## src/rtl/mc_switch_alloc.sv

```systemverilog
// Switch allocator and registered output stage for the W/N multicast routing slots.
// Each slot keeps a served mask so a multicast flit is delivered once per requested port,
// and the routing stage is released only after every copy of the set has been granted.
module mc_switch_alloc #(
  parameter int DATASIZE = 30
) (
  input  logic                  sa_clk,
  input  logic                  rst,
  input  logic [DATASIZE-1:0]   data_in_W1,
  input  logic [DATASIZE-1:0]   data_in_W2,
  input  logic [DATASIZE-1:0]   data_in_W3,
  input  logic [4:0]            direction_in_W1,
  input  logic [4:0]            direction_in_W2,
  input  logic [4:0]            direction_in_W3,
  input  logic [DATASIZE-1:0]   data_in_N1,
  input  logic [DATASIZE-1:0]   data_in_N2,
  input  logic [DATASIZE-1:0]   data_in_N3,
  input  logic [4:0]            direction_in_N1,
  input  logic [4:0]            direction_in_N2,
  input  logic [4:0]            direction_in_N3,
  output logic                  rc_ready_W,
  output logic                  rc_ready_N,
  output logic [5*DATASIZE-1:0] out_data,
  output logic [4:0]            out_valid,
  input  logic [4:0]            out_ready
);

  // Slots 0..2 belong to the W input, 3..5 to the N input.
  logic [DATASIZE-1:0] slot_data [6];
  logic [4:0]          slot_dir  [6];
  logic [4:0]          served    [6];
  logic [4:0]          pending   [6];
  logic [4:0]          grant     [6];

  logic [4:0]          ptr;         // per port: 0 = prefer W, 1 = prefer N
  logic [4:0]          w_any;
  logic [4:0]          n_any;
  logic [4:0]          port_grant;
  logic [4:0]          win_n;       // per port: winner is N
  logic [4:0]          valid_q;
  logic [DATASIZE-1:0] out_reg   [5];
  logic [DATASIZE-1:0] grant_data[5];

  assign slot_data[0] = data_in_W1;
  assign slot_data[1] = data_in_W2;
  assign slot_data[2] = data_in_W3;
  assign slot_data[3] = data_in_N1;
  assign slot_data[4] = data_in_N2;
  assign slot_data[5] = data_in_N3;
  assign slot_dir[0]  = direction_in_W1;
  assign slot_dir[1]  = direction_in_W2;
  assign slot_dir[2]  = direction_in_W3;
  assign slot_dir[3]  = direction_in_N1;
  assign slot_dir[4]  = direction_in_N2;
  assign slot_dir[5]  = direction_in_N3;

  // Outstanding copy requests per slot.
  always_comb begin
    for (int unsigned s = 0; s < 6; s++) begin
      pending[s] = slot_dir[s] & ~served[s];
    end
  end

  // Per-port arbitration, vectorised across the five ports: preferred input first,
  // lowest slot index within the winning input.
  always_comb begin
    w_any      = pending[0] | pending[1] | pending[2];
    n_any      = pending[3] | pending[4] | pending[5];
    port_grant = rst ? '0 : ((w_any | n_any) & (~valid_q | out_ready));
    win_n      = (ptr & n_any) | (~ptr & ~w_any);
    grant[0]   = port_grant & ~win_n & pending[0];
    grant[1]   = port_grant & ~win_n & pending[1] & ~pending[0];
    grant[2]   = port_grant & ~win_n & pending[2] & ~pending[1] & ~pending[0];
    grant[3]   = port_grant &  win_n & pending[3];
    grant[4]   = port_grant &  win_n & pending[4] & ~pending[3];
    grant[5]   = port_grant &  win_n & pending[5] & ~pending[4] & ~pending[3];
  end

  // Data of the single slot granted to each port.
  always_comb begin
    for (int unsigned p = 0; p < 5; p++) begin
      grant_data[p] = '0;
      for (int unsigned s = 0; s < 6; s++) begin
        if (grant[s][p]) grant_data[p] = slot_data[s];
      end
    end
  end

  // Flit set is complete when nothing stays pending after this cycle's grants.
  always_comb begin
    rc_ready_W = !rst && (((pending[0] & ~grant[0]) | (pending[1] & ~grant[1]) |
                           (pending[2] & ~grant[2])) == 5'b0);
    rc_ready_N = !rst && (((pending[3] & ~grant[3]) | (pending[4] & ~grant[4]) |
                           (pending[5] & ~grant[5])) == 5'b0);
  end

  // Served masks: accumulate grants, cleared when the input's set is released.
  always_ff @(posedge sa_clk or posedge rst) begin
    if (rst) begin
      for (int unsigned s = 0; s < 6; s++) served[s] <= '0;
    end else begin
      for (int unsigned s = 0; s < 3; s++) begin
        served[s] <= rc_ready_W ? 5'b0 : (served[s] | grant[s]);
      end
      for (int unsigned s = 3; s < 6; s++) begin
        served[s] <= rc_ready_N ? 5'b0 : (served[s] | grant[s]);
      end
    end
  end

  // Round-robin pointers: after a grant, prefer the input that lost.
  always_ff @(posedge sa_clk or posedge rst) begin
    if (rst) ptr <= '0;
    else     ptr <= (ptr & ~port_grant) | (port_grant & ~win_n);
  end

  // Output registers: load on grant, drain on accept, hold under backpressure.
  always_ff @(posedge sa_clk or posedge rst) begin
    if (rst) begin
      valid_q <= '0;
      for (int unsigned p = 0; p < 5; p++) out_reg[p] <= '0;
    end else begin
      valid_q <= port_grant | (valid_q & ~out_ready);
      for (int unsigned p = 0; p < 5; p++) begin
        if (port_grant[p]) out_reg[p] <= grant_data[p];
      end
    end
  end

  // Pack the per-port registers onto the flat output bus.
  always_comb begin
    out_data = '0;
    for (int unsigned p = 0; p < 5; p++) begin
      out_data[p*DATASIZE +: DATASIZE] = out_reg[p];
    end
  end

  assign out_valid = valid_q;

endmodule

```

## config.mk

```make
export PLATFORM = asap7
export DESIGN_NAME = mc_switch_alloc
export DESIGN_NICKNAME = d
export VERILOG_FILES = /design/src/rtl/mc_switch_alloc.sv
export SDC_FILE = /design/constraint.sdc
export NUM_CORES = 1
export LEC_CHECK = 0
export CORE_UTILIZATION = 55
export CORNER = BC
export CTS_BUF_LIST = BUFx4_ASAP7_75t_R BUFx8_ASAP7_75t_R
export CTS_CLUSTER_DIAMETER = 20
export DETAILED_ROUTE_END_ITERATION = 16
export DONT_BUFFER_PORTS = 1
export GPL_TIMING_DRIVEN = 0
export PLACE_DENSITY = 0.71
export SLEW_MARGIN = 10
export SYNTH_ARGS = -nofsm -noshare
export SYNTH_HDL_FRONTEND = slang
export SYNTH_SLANG_ARGS = --single-unit
```

## constraint.sdc

```tcl
# times in ps, capacitances in fF
create_clock -name sa_clk -period 1170 [get_ports sa_clk]
set_clock_uncertainty 20 [all_clocks]
set_input_delay 175.5 -clock sa_clk [delete_from_list [all_inputs] [get_ports sa_clk]]
set_output_delay 175.5 -clock sa_clk [all_outputs]
set_load 1 [all_outputs]
```

# Word level (Yosys, flattened, before mapping)

Index checks and enable logic that the tools add are counted.

Flip-flop bits (word level): 190
Output and inout bits: 157
Input port bits: 217

Reductions and logical operators: 5
Muxes and demuxes: 37
Bitwise operators: 72

Operators with widths:

| operator          | number |
|---|---|
| 2-to-1 mux 30 bit | 30 |
| AND 5 bit         | 31 |
| NOT 5 bit         | 22 |
| OR 5 bit          | 19 |
| 2-to-1 mux 5 bit  | 7 |
| logical NOT 5 bit | 2 |
| logical AND 1 bit | 2 |
| logical NOT 1 bit | 1 |

# Longest topological paths before layout

Depth in word-level cells: 18
Depth in mapped cells: 8

# Worst setup path after synthesis

OpenSTA, ideal clock, no wires.

Kind: input to output
From: input rst
To: output rc_ready_N
Slack: 210.9 ps
Stages: 6
Data arrival time: 763.6 ps
Cells stage by stage: INVx1 OA211x2 AND3x1 AND4x1 BUFx3 BUFx4f

Cells in the longest elaborated chain, start to end: 10
Elaborated cells between the ends (all ways): 19
Those cells by class: mux (1); bitwise (15); reduce/logical (3)

RTL lines:

| what                                      | RTL line   | source |
|---|---|---|
| from (decl)                               | 8          | `input logic rst,` |
| 2-to-1 mux 5 bit                          | 69         | `port_grant = rst ? '0 : ((w_any \| n_any) & (~valid_q \| out_ready));` |
| AND 5 bit                                 | 74, 75, 76 |  |
| AND 5 bit (on tied branches) (2 in a row) | 75, 76     |  |
| NOT 5 bit or AND 5 bit (tied branches)    | 93, 76     |  |
| AND 5 bit or NOT 5 bit (tied branches)    | 93, 94     |  |
| OR 5 bit or AND 5 bit (tied branches)     | 93, 94     |  |
| OR 5 bit                                  | 93         | `rc_ready_N = !rst && (((pending[3] & ~grant[3]) \| (pending[4] & ~grant[4]) \|` |
| logical NOT 5 bit                         | 93         |  |
| logical AND 1 bit *                       | 93         |  |
| to (decl)                                 | 22         | `output logic rc_ready_N,` |

Mark *: on every way between the ends. The rest lies on a longest branch, timed or not.

# Final worst setup path

From: input rst
To: output rc_ready_W

Cells in the longest elaborated chain, start to end: 10
Elaborated cells between the ends (all ways): 19
Those cells by class: mux (1); bitwise (15); reduce/logical (3)

RTL lines:

| what                                      | RTL line   | source |
|---|---|---|
| 2-to-1 mux 5 bit                          | 69         |  |
| AND 5 bit                                 | 71, 72, 73 |  |
| AND 5 bit (on tied branches) (2 in a row) | 72, 73     |  |
| NOT 5 bit or AND 5 bit (tied branches)    | 91, 73     |  |
| AND 5 bit or NOT 5 bit (tied branches)    | 91, 92     |  |
| OR 5 bit or AND 5 bit (tied branches)     | 91, 92     |  |
| OR 5 bit                                  | 91         | `rc_ready_W = !rst && (((pending[0] & ~grant[0]) \| (pending[1] & ~grant[1]) \|` |
| logical NOT 5 bit                         | 91         |  |
| logical AND 1 bit *                       | 91         |  |
| to (decl)                                 | 21         | `output logic rc_ready_W,` |

Marks and branches as above.

==> summary.md <==
| Metric | Value |
|---|---|
| Clock Latency Late Sink | `65 ps` |
| Final #Nets | `roughly 1900` |
| Synth Cell Area | `approximately 200 um2` |
| CTS buffer count | `17` |
| HPWL after detailed placement | `about 6200 um` |
| Clk sinks | `190` |
| CTS resizes | `0` |
| Via Count | `between 15000 and 20000` |
| Maximum clock frequency | `approximately 1700 MHz` |
| Synth warn | `1` |
| CTS clk-pin slew, worst paths | `around 16 ps` |
| Cell variety after synth | `34` |
| Initial Util | `0.5571` |
| PwrDens | `about 7000 mW/mm2` |
| ANT nets after route | `0` |
| First-pass GRT wire length | `~12000 um` |
| WP data arrival | `388 ps` |
| Area grow syn2layout | `8.738%` |
| Routed length per instance | `4.822 um` |
| Crit Path Category | `in2out` |
| Seq/Total Area, Yosys | `0.3588` |
| Maximum vdd drop | `roughly 1700 uV` |
| CP Max Fanout | `~50` |
| Gr ovfl total | `0` |
| Clock root buffer | `BUFx4` |
| Worst Tran Pin Value | `around 130 ps` |
| Total die area | `between 400 and 500 um2` |
| H-tree Lvls | `4` |
| Final TNS setup | `0 ps` |
| Critical-path cell list | `INVx3, AND2x2, AND5x1, OA21x2, OAI21x1, BUFx2, NOR2x1` |
| # diodes | `0` |
| CTS tree | `built` |
| Drt via density | `10.96` |
| Ys flop type | `DFFASRHQNx1` |
| Vias in the first global route | `between 15000 and 20000` |
| Buf/Inv on CP | `2` |
| Worst path top cell family by delay | `simple AND/OR/NAND/NOR gates` |
| Largest net degree at the start of global routing | `52` |
| Status | `finished clean` |
| M2 wire length | `2069 um` |
| Crit path launch type | `input port` |
| Final WL | `roughly 8700 um` |
| Postcts setup bufs | `0` |
| Tcrit/Tclk final | `0.4991` |
| Fillers | `between 2000 and 2500` |
| Tmin final | `584.0 ps` |
| Max cap viols | `0` |
| Pins Over Slew Limit | `0` |
| Yosys reg bits | `between 150 and 200` |
| RSZ-0062 raised after global routing | `false` |
| Final Hold Fails | `0` |
| Gr usage total | `0.2231` |
| Hold crit path type | `reg2reg` |
| CP max stage cell | `AND5x1` |
| M4 wire length | `roughly 2100 um` |
| Initial drt markers | `about 1100` |
| Core Footprint | `360.3 um2` |
| Placer Congestion | `0.6841` |
| Die W | `~21 um` |
| Layout cell share with drive strength beyond 1 | `0.2749` |
| Critical Path RT | `between 900 and 1000 ps` |
| Syn avg cell area | `around 0.14 um2` |
| Num ports | `374` |
| I/O Buffers | `0` |
| CTS max path bufs | `2` |
| DRC | `0` |
| Non-filler instance count after layout | `~1800` |
| Leak | `between 100 and 150 nW` |
| Slew HR | `0.6036` |
| Die Ht | `approximately 21 um` |
| CP endpoint kind | `output pin` |
| M3 WL | `3556 um` |
| Setup Viol. Count Final | `0` |
| Site Rows | `70` |
| Share of flip-flops with an asynchronous set or reset | `1.000` |
| Hold buffers post-CTS | `0` |
| Post-Syn Instances | `~1400` |
| Highest cell delay on the worst timing path | `43 ps` |
| Drt first pass iters | `5` |
| Post-placement cell count | `1767` |
==> where the power goes <==
group          total, mW  leakage [nW]  internal (mW)  switching [mW]
logic              0.796          79.0          0.380           0.416
registers          0.550          22.6          0.442           0.108
clock network      0.172          3.45         0.0788          0.0931
total               1.52           105          0.901           0.617
==> flip-flops by register name, summed over array words and instances (netlist names) <==
register / cells
out_data: 150
served: 30
out_valid: 5
ptr: 5
==> path summary, 6_finish.rpt <==
check                           startpoint      endpoint  slack [ps]  cells after the start
worst min register to register  served[13]    served[13]          21                      1
max in group asynchronous              rst  out_data[53]         902                      3
worst max-delay path                   rst    rc_ready_W         586                      7
worst min-delay path            served[13]    served[13]          21                      1
min in group asynchronous              rst     served[2]          97                      1
worst max register to register  served[10]  out_data[25]         832                      7
==> kinds of logic (layout without fill, tap and decap cells) <==
kind of cell,Yosys count,count (layout),synth area share
compound gates,648,648,0.4300
buf+inv,321,356,0.08913
simple gates,274,274,0.1212
flops,190,190,0.3588
fa+ha+maj,1,1,0.0006537
other cells,1,190,0.0002179
==> cells in the mapped netlist, drive strengths merged, types with 10 or more instances <==
master | instances | area (um2)
BUF | 125 | 9.317
NAND2 | 155 | 13.56
AO221 | 212 | 30.91
AND2 | 16 | 1.400
AO22 | 68 | 8.923
NOR2 | 10 | 0.8748
AO222 | 98 | 17.15
OAI21 | 11 | 1.283
OR3 | 34 | 2.974
AOI21 | 18 | 2.100
OA21 | 158 | 16.13
AO21 | 34 | 2.974
OA22 | 16 | 2.333
AO32 | 19 | 2.216
DFFASRHQN | 190 | 72.03
AND4 | 14 | 1.443
INV | 196 | 8.573
AND3 | 38 | 3.324
==> cell type report <==
class                           instances  area [um2]  area share
Buffer                                125       9.317     0.04269
Multi-Input combinational cell        923       110.8      0.5075
Sequential cell                       190       72.03      0.3300
Inverter                              196       8.602     0.03941
Tie cell                              190       8.311     0.03808
Clock buffer                           21       3.383     0.01550
Timing Repair Buffer                    3      0.9623    0.004409
Tap cell                              140       4.082     0.01870
Clock inverter                         11      0.8165    0.003741
==> stage by stage <==
stage | hold slack, ps | util | area (um2) | setup slack, ps | power, mW
final | 21.49 | 0.6058 | 218.3 | 586.0 | 1.518
after global routing | 23.51 | 0.6058 | 218.3 | 582.9 | 1.544
after CTS | 21.93 | 0.6058 | 218.3 | 593.0 | 1.497
after detailed placement | 21.75 | 0.5942 | 214.1 | 594.1 | 1.330
after global placement | 21.02 | 0.5914 | 213.1 | 79.98 | 1.329
after floorplan | 19.84 | - | 209.0 | 210.9 | 1.197
==> worst reg2reg max path: stages, from the launching register on <==
cell and delay (ps):
DFFASRHQNx1 54, AO222x2 41, AOI211x1 41, AND4x1 43, BUFx2 37, BUFx2 39
AO221x1 30, OA21x2 17
==> routing by layer <==
metal,track usage,vias to the layer above,share of wire
M1,-,5845,-
M2,0.4318,9880,0.24
M3,0.4017,3207,0.41
M4,0.1630,748,0.25
M5,0.1186,39,0.10
M6,0,0,0.0042
M7,0,-,0
==> layout by cell type, fill, tap and decap left out, types with 2 or more instances in the layout <==
master / instances
AO221x1: 212
INVx1: 195
DFFASRHQNx1: 190
TIEHIx1: 190
OA21x2: 158
NAND2x1: 155
BUFx2: 121
AO222x2: 98
AO22x1: 68
AND3x1: 38
AO21x1: 34
OR3x1: 34
AO32x1: 19
AOI21x1: 18
BUFx8: 17
OA22x2: 16
AND2x2: 16
AND4x1: 13
OAI21x1: 11
NOR2x1: 10
AOI211x1: 7
INVx3: 7
BUFx4: 4
OAI22x1: 3
AND5x1: 3
INVx2: 3
BUFx16f: 3
OR2x2: 2
BUFx6f: 2
INVx5: 2
No activity file was read; power rests on OpenSTA's default activity.
